File: config.mk
export PLATFORM = asap7
export DESIGN_NAME = snake_body_engine
export DESIGN_NICKNAME = d
export VERILOG_FILES = /design/src/rtl/snake_body_engine.sv
export SDC_FILE = /design/constraint.sdc
export NUM_CORES = 2
export LEC_CHECK = 0
export BUFFER_PORTS_ARGS = -buffer_cell BUFx2_ASAP7_75t_R
export CAP_MARGIN = 5
export CORE_ASPECT_RATIO = 0.6
export CORE_MARGIN = 2
export CORE_UTILIZATION = 35
export CORNER = BC
export DETAILED_ROUTE_END_ITERATION = 7
export PLACE_DENSITY_LB_ADDON = 0.1
export SLEW_MARGIN = 15
export SYNTH_ARGS = -nofsm -noshare
export SYNTH_HDL_FRONTEND = slang
export SYNTH_SLANG_ARGS = --single-unit
File: constraint.sdc
# times in ps, capacitances in fF
create_clock -name uclk -period 1550 [get_ports uclk]
set_clock_uncertainty 20 [all_clocks]
set_input_delay 155 -clock uclk [delete_from_list [all_inputs] [get_ports uclk]]
set_output_delay 155 -clock uclk [all_outputs]
set_load 2 [all_outputs]
File: src/rtl/snake_body_engine.sv
`timescale 1ns/1ps
// snake_body_engine: grid snake movement and body engine.
// Body segments live in a circular buffer indexed from the head pointer hp
// (segment age k sits at hp-k). Each accepted step computes the next head,
// serially scans the live body for self-collision, then commits the move.
// Build option: define SNAKE_WRAP_EN to make the field wrap at its edges
// instead of ending the game at the walls.
module snake_body_engine #(
    parameter int CELL     = 10,
    parameter int GRID_W   = 80,
    parameter int GRID_H   = 60,
    parameter int MAX_LEN  = 32,
    parameter int INIT_LEN = 3,
    parameter int START_X  = 4,
    parameter int START_Y  = 4
) (
    input  logic        uclk,
    input  logic        rst,
    input  logic        step,
    input  logic [2:0]  dir,
    input  logic [6:0]  fruit_x,
    input  logic [6:0]  fruit_y,
    input  logic [10:0] pix_x,
    input  logic [10:0] pix_y,
    output logic [6:0]  head_x,
    output logic [6:0]  head_y,
    output logic [6:0]  length,
    output logic        busy,
    output logic        eat,
    output logic        game_over,
    output logic        on_head,
    output logic        on_body
);

    localparam int PW = $clog2(MAX_LEN);

    localparam logic [2:0] D_UP    = 3'd1;
    localparam logic [2:0] D_DOWN  = 3'd2;
    localparam logic [2:0] D_LEFT  = 3'd3;
    localparam logic [2:0] D_RIGHT = 3'd4;

    localparam logic signed [7:0] GW_S     = 8'(GRID_W);
    localparam logic signed [7:0] GH_S     = 8'(GRID_H);
    localparam logic [6:0]        GW_M1    = 7'(GRID_W - 1);
    localparam logic [6:0]        GH_M1    = 7'(GRID_H - 1);
    localparam logic [6:0]        LEN_MAX  = 7'(MAX_LEN);
    localparam logic [6:0]        LEN_INIT = 7'(INIT_LEN);
    localparam logic [PW-1:0]     HP_INIT  = PW'(INIT_LEN - 1);
    localparam logic [11:0]       CELL_W   = 12'(CELL);

    typedef enum logic [1:0] {
        S_IDLE,
        S_NEXT,
        S_SCAN,
        S_COMMIT
    } state_t;

    state_t        state;
    logic [6:0]    seg_x [MAX_LEN];
    logic [6:0]    seg_y [MAX_LEN];
    logic [PW-1:0] hp;
    logic [PW-1:0] hp_inc;
    logic [PW-1:0] scan_ptr;
    logic [2:0]    heading;
    logic [6:0]    nxt_x;
    logic [6:0]    nxt_y;
    logic          wall;
    logic          self_hit;
    logic          fruit_hit;
    logic [6:0]    idx;
    logic [6:0]    last_idx;

    logic signed [7:0] cand_x;
    logic signed [7:0] cand_y;
    logic              off_x;
    logic              off_y;
    logic [6:0]        wrap_x;
    logic [6:0]        wrap_y;
    logic              out_of_field;
    logic              dir_ok;
    logic              fruit_next;
    logic              room;
    logic [6:0]        n_cmp;
    logic              head_hit;
    logic              body_hit;

    // Slots beyond the initial body are never live, so their contents are don't-care.
    function automatic logic [6:0] init_x(input int i);
        if (i < INIT_LEN) return 7'(START_X - INIT_LEN + 1 + i);
        return 7'd0;
    endfunction

    function automatic logic [6:0] init_y(input int i);
        if (i < INIT_LEN) return 7'(START_Y);
        return 7'd0;
    endfunction

    assign head_x   = seg_x[hp];
    assign head_y   = seg_y[hp];
    assign hp_inc   = hp + PW'(1);
    assign scan_ptr = hp - idx[PW-1:0];

    // A requested direction is taken unless it would reverse the snake onto itself.
    always_comb begin
        case (dir)
            D_UP:    dir_ok = (heading != D_DOWN);
            D_DOWN:  dir_ok = (heading != D_UP);
            D_LEFT:  dir_ok = (heading != D_RIGHT);
            D_RIGHT: dir_ok = (heading != D_LEFT);
            default: dir_ok = 1'b0;
        endcase
    end

    // Candidate next head from the latched heading, with edge handling.
    always_comb begin
        cand_x = $signed({1'b0, head_x});
        cand_y = $signed({1'b0, head_y});
        case (heading)
            D_UP:    cand_y = cand_y - 8'sd1;
            D_DOWN:  cand_y = cand_y + 8'sd1;
            D_LEFT:  cand_x = cand_x - 8'sd1;
            default: cand_x = cand_x + 8'sd1;
        endcase
        off_x  = (cand_x < 8'sd0) || (cand_x >= GW_S);
        off_y  = (cand_y < 8'sd0) || (cand_y >= GH_S);
        wrap_x = cand_x[6:0];
        wrap_y = cand_y[6:0];
`ifdef SNAKE_WRAP_EN
        if (off_x) wrap_x = (cand_x < 8'sd0) ? GW_M1 : 7'd0;
        if (off_y) wrap_y = (cand_y < 8'sd0) ? GH_M1 : 7'd0;
        out_of_field = 1'b0;
`else
        out_of_field = off_x || off_y;
`endif
    end

    // Fruit hit and scan length: the tail only stays put when the snake actually grows.
    always_comb begin
        fruit_next = (wrap_x == fruit_x) && (wrap_y == fruit_y);
        room       = (length < LEN_MAX);
        if (fruit_next && room) begin
            n_cmp = length - 7'd1;
        end else if (length >= 7'd2) begin
            n_cmp = length - 7'd2;
        end else begin
            n_cmp = 7'd0;
        end
    end

    // Pixel hit test against every live segment; age 0 is the head.
    always_comb begin
        head_hit = 1'b0;
        body_hit = 1'b0;
        for (int i = 0; i < MAX_LEN; i++) begin
            logic [PW-1:0] age;
            logic [11:0]   x0;
            logic [11:0]   y0;
            logic          in_cell;
            age     = hp - PW'(i);
            x0      = 12'(seg_x[i]) * CELL_W;
            y0      = 12'(seg_y[i]) * CELL_W;
            in_cell = ({1'b0, pix_x} >= x0) && ({1'b0, pix_x} < x0 + CELL_W) &&
                      ({1'b0, pix_y} >= y0) && ({1'b0, pix_y} < y0 + CELL_W);
            if (in_cell && (7'(age) < length)) begin
                if (age == '0) head_hit = 1'b1;
                else           body_hit = 1'b1;
            end
        end
    end

    // Register the pixel flags so the colour mux sees a clean one-clock delay.
    always_ff @(posedge uclk or posedge rst) begin
        if (rst) begin
            on_head <= 1'b0;
            on_body <= 1'b0;
        end else begin
            on_head <= head_hit;
            on_body <= body_hit;
        end
    end

    // Move sequencer: IDLE -> NEXT -> (SCAN) -> COMMIT, owning the body buffer.
    always_ff @(posedge uclk or posedge rst) begin
        if (rst) begin
            state     <= S_IDLE;
            hp        <= HP_INIT;
            length    <= LEN_INIT;
            heading   <= D_RIGHT;
            busy      <= 1'b0;
            eat       <= 1'b0;
            game_over <= 1'b0;
            nxt_x     <= 7'd0;
            nxt_y     <= 7'd0;
            wall      <= 1'b0;
            self_hit  <= 1'b0;
            fruit_hit <= 1'b0;
            idx       <= 7'd0;
            last_idx  <= 7'd0;
            for (int i = 0; i < MAX_LEN; i++) begin
                seg_x[i] <= init_x(i);
                seg_y[i] <= init_y(i);
            end
        end else begin
            eat       <= 1'b0;
            game_over <= 1'b0;
            case (state)
                S_IDLE: begin
                    if (step) begin
                        if (dir_ok) heading <= dir;
                        busy  <= 1'b1;
                        state <= S_NEXT;
                    end
                end
                S_NEXT: begin
                    nxt_x     <= wrap_x;
                    nxt_y     <= wrap_y;
                    wall      <= out_of_field;
                    fruit_hit <= fruit_next;
                    self_hit  <= 1'b0;
                    idx       <= 7'd1;
                    last_idx  <= n_cmp;
                    if (out_of_field || (n_cmp == 7'd0)) state <= S_COMMIT;
                    else                                 state <= S_SCAN;
                end
                S_SCAN: begin
                    if ((seg_x[scan_ptr] == nxt_x) && (seg_y[scan_ptr] == nxt_y)) self_hit <= 1'b1;
                    if (idx == last_idx) state <= S_COMMIT;
                    else                 idx   <= idx + 7'd1;
                end
                S_COMMIT: begin
                    busy  <= 1'b0;
                    state <= S_IDLE;
                    if (wall || self_hit) begin
                        hp        <= HP_INIT;
                        length    <= LEN_INIT;
                        heading   <= D_RIGHT;
                        game_over <= 1'b1;
                        for (int i = 0; i < MAX_LEN; i++) begin
                            seg_x[i] <= init_x(i);
                            seg_y[i] <= init_y(i);
                        end
                    end else begin
                        hp            <= hp_inc;
                        seg_x[hp_inc] <= nxt_x;
                        seg_y[hp_inc] <= nxt_y;
                        if (fruit_hit && room) length <= length + 7'd1;
                        eat <= fruit_hit;
                    end
                end
                default: state <= S_IDLE;
            endcase
        end
    end

endmodule

==> summary.txt <==
Die
  – Die H: 50.0 um
  – Top Ports: 68
  – Initial Utilization: 35.3%
  – Die Wd: 80.6 um
  – Die ar.: 4030 um2
  – Row count: 169
  – Core Area: 3490 um2

Yosys
  – Top-count cell post-synth: BUFx2
  – Synth Instances: 10,600
  – Seq cells post-synth: 501
  – Top FF cell, synth: DFFASRHQNx1
  – Post-Syn Area: 1230 um2
  – Dominant cells by area after synthesis: DFFASRHQNx1 15%, XNOR2x2 8.5%, BUFx2 6.6%
  – Leading area contributor after synthesis: DFFASRHQNx1
  – Ys async rst share: 100%
  – Synth warn: 1
  – Mean Syn Cell Area: 0.117 um2
  – Post-synth top area share: 15.4%
  – Seq/Total Area, Yosys: 15.4%
  – Post-synth top cells: 1,123 x BUFx2, 888 x OR3x1, 762 x INVx1
  – Number of distinct library cells after synthesis: 50

Place
  – Port buffer count: 65
  – DP Area: 1200 um2
  – Final HPWL DP: 34,600 um
  – Placer Congestion: 0.658
  – Total placed cells including tap cells: 10,700

STA
  – Fin Setup TNS: 0 ps
  – Final Slew Violations: 0
  – Maximum clock frequency: 1190 MHz
  – Final Hold Viols: 0
  – Rel. slew slack: 3.23%
  – Final setup viols: 0
  – Fin crit period: 839 ps
  – Worst-Margin Slew: 310 ps
  – Final worst path period share: 54.1%
  – RSZ-0062 raised after global routing: no

Worst hold path
  – Worst Hold End: last_idx[0]
  – Hold Crit Depth: 1
  – Hold crit path type: reg -> reg
  – Worst hold start: last_idx[0]

Clock network
  – CTS tree: done
  – # resized after CTS: 0
  – Clk pin slew, worst setup/hold paths: 15 ps
  – Worst-Skew Late Latency: 96 ps
  – Clock tree buffer depth: 3
  – H-tree Lvls: 1
  – CTS Sinks: 501
  – Clock root cell: BUFx16f
  – Post-CTS Setup Bufs: 0
  – TritonCTS Buffers: 30
  – Post-CTS Hold Fix Bufs: 0

Setup path
  – Terminus of the critical flop-to-flop path: state[0]
  – Worst Reg-to-Reg Cells: 21
  – Critical path startpoint: hp[0]
  – Worst EP arrival: 895 ps
  – CP Cell Sequence: INVx2 > BUFx6f > BUFx16f > OA211x2 > OA21x2 > OR4x1 > NAND2x1 > INVx1 > FAx1 > INVx1 > NAND2x1 > AO21x1 > XNOR2x2 > XOR2x2 > NAND2x1 > OR5x1 > OR5x1 > OR2x2 > OR5x1 > AND5x1 > AO32x1
  – Crit-path slowest cell: DFFASRHQNx1
  – Critical path class: reg -> reg
  – Worst setup EP type: flip-flop
  – WP data required: 1605 ps
  – Crit Path Max Fanout: 56
  – Crit path launch type: flip-flop
  – CP max stage delay: 98 ps
  – Worst flop-to-flop path startpoint: hp[0]
  – Worst reg-to-reg setup slack: 711 ps

Detailed routing
  – Routed vias/inst: 9.93
  – WL/cell: 4.37 um
  – DRT Pass-1 Iters: 5
  – Via count: 107,000
  – Drt total wl: 46,900 um
  – Remaining DRCs: 0
  – Post-route ant nets: 0
  – Initial DRC Count: 3,155

Final layout
  – Fill count: 17,100
  – Area Overhead vs Synth: -0.940%
  – Register area: 190 um2
  – Final instance area: 1220 um2
  – Share of cells above drive strength 1: 35.9%
  – # diodes: 0
  – Nets: 10,400
  – Final Non-Filler Cells: 10,700
  – Multi-input gate area: 922 um2

Pwr
  – Worst VDD drop: 2670 uV
  – Tot Pwr: 4670 uW
  – Clock power frac: 10.9%
  – Pint: 2210 uW
  – Flop pwr share: 10.7%
  – Psw: 2450 uW
  – Power share of the combinational group: 78.4%
  – Sw Ratio: 52.6%
  – PD cells: 3820 nW/um2
  – P_leak: 0.813 uW

Global routing
  – First-pass GRT wire length: 62,700 um
  – GRT Resource Usage Total: 13.2%
  – Total congestion overflow: 0
  – Pin count of the biggest net entering global routing: 99
  – Vias in the first global route: 85,000

Status
  – Outcome: finished clean

Run
  – Max cap viols: 0
stage by stage:
step	hold slack, ps	setup WS (ps)	util, %
after floorplan	19.6	73.9	-
after CTS	22.0	745	34.9
final	22.3	711	35.0
after global placement	21.4	736	34.5
after detailed placement	21.7	754	34.5
after global routing	22.9	705	35.0
sequential cells by signal, summed over array words and instances (netlist names), 2 cells and up:
register and cells:
seg_y 224, nxt_x 7, last_idx 7, nxt_y 7, hp 5, idx 7, length 7, heading 3
state 2, seg_x 224
kinds of logic (layout without fill, tap and decap cells):
logic type      count (synthesis)  count (layout)  share of synthesized area [%]
compound gates               3122            3122                           29.9
xor+xnor                      897             897                           11.7
fa+ha+maj                     604             604                           7.63
buf+inv                      1937            1034                           9.78
flops                         501             501                           15.4
other cells                     1             501                        0.00355
simple gates                 3492            3492                           25.6
worst max path at each step:
stage          slack [ps]  cells after the start    endpoint
3_3_place_gp          736                     15    self_hit
5_1_grt               705                     21    state[0]
2_1_floorplan          74                      1  heading[2]
6_report              711                     21    state[0]
3_5_place_dp          754                     20    state[0]
4_1_cts               745                     20    state[0]
power by group through the flow:
| stage | logic (uW) | clock network [uW] | registers, uW |
|---|---|---|---|
| 6_report | 3660 | 510 | 500 |
| 2_1_floorplan | 2880 | 0 | 406 |
| 3_5_place_dp | 3530 | 0 | 504 |
| 5_1_grt | 3720 | 529 | 504 |
| 3_3_place_gp | 3520 | 0 | 503 |
| 4_1_cts | 3530 | 514 | 497 |
cells in the final DEF (no fill, tap or decap), types with 38 or more instances in the layout:
| cell | netlist | final |
|---|---|---|
| AND2x2 | 309 | 309 |
| OAI21x1 | 604 | 604 |
| OA222x2 | 38 | 38 |
| XNOR2x2 | 653 | 653 |
| BUFx3 | 22 | 117 |
| OA21x2 | 351 | 351 |
| NOR2x1 | 392 | 392 |
| AO22x1 | 114 | 114 |
| INVx1 | 762 | 759 |
| AND4x1 | 101 | 101 |
| MAJx2 | 402 | 402 |
| AO221x1 | 216 | 216 |
| AND3x1 | 302 | 302 |
| AO21x1 | 691 | 691 |
| TIEHIx1 | 1 | 501 |
| OR5x1 | 48 | 48 |
| AOI21x1 | 85 | 85 |
| OA211x2 | 607 | 607 |
| AO32x1 | 58 | 58 |
| AO222x2 | 59 | 59 |
| DFFASRHQNx1 | 501 | 501 |
| OA22x2 | 99 | 99 |
| OR4x1 | 107 | 107 |
| BUFx2 | 1123 | 62 |
| NAND2x1 | 727 | 727 |
| XOR2x2 | 243 | 243 |
| AOI22x1 | 40 | 40 |
| FAx1 | 202 | 202 |
| OR2x2 | 524 | 524 |
| OR3x1 | 888 | 888 |
routing by layer:
metal	share of wire, %	wire length (um)	global-route usage (%)	vias up
M7	0.013	6	0	-
M6	0.19	88	0.186	6
M5	1.5	707	1.22	40
M4	16	7480	7.51	480
M3	41	19300	22.6	8356
M2	41	19400	33.7	62500
M1	-	-	-	35300
layout make-up:
type | count | share of cell area [%]
Multi-Input combinational cell | 8115 | 75.5
Tap cell | 594 | 1.42
Clock buffer | 43 | 1.24
Inverter | 774 | 2.80
Timing Repair Buffer | 205 | 1.59
Tie cell | 501 | 1.80
Clock inverter | 12 | 0.0800
Sequential cell | 501 | 15.6
critical path: cells and delay by family (launching register included):
family / cells / cell delay [ps]
compound gates: 4 / 131
flops: 1 / 98
fa+ha+maj: 1 / 37
simple gates: 9 / 283
xor+xnor: 2 / 56
buf+inv: 5 / 114
(Power assumes the default switching activity.)
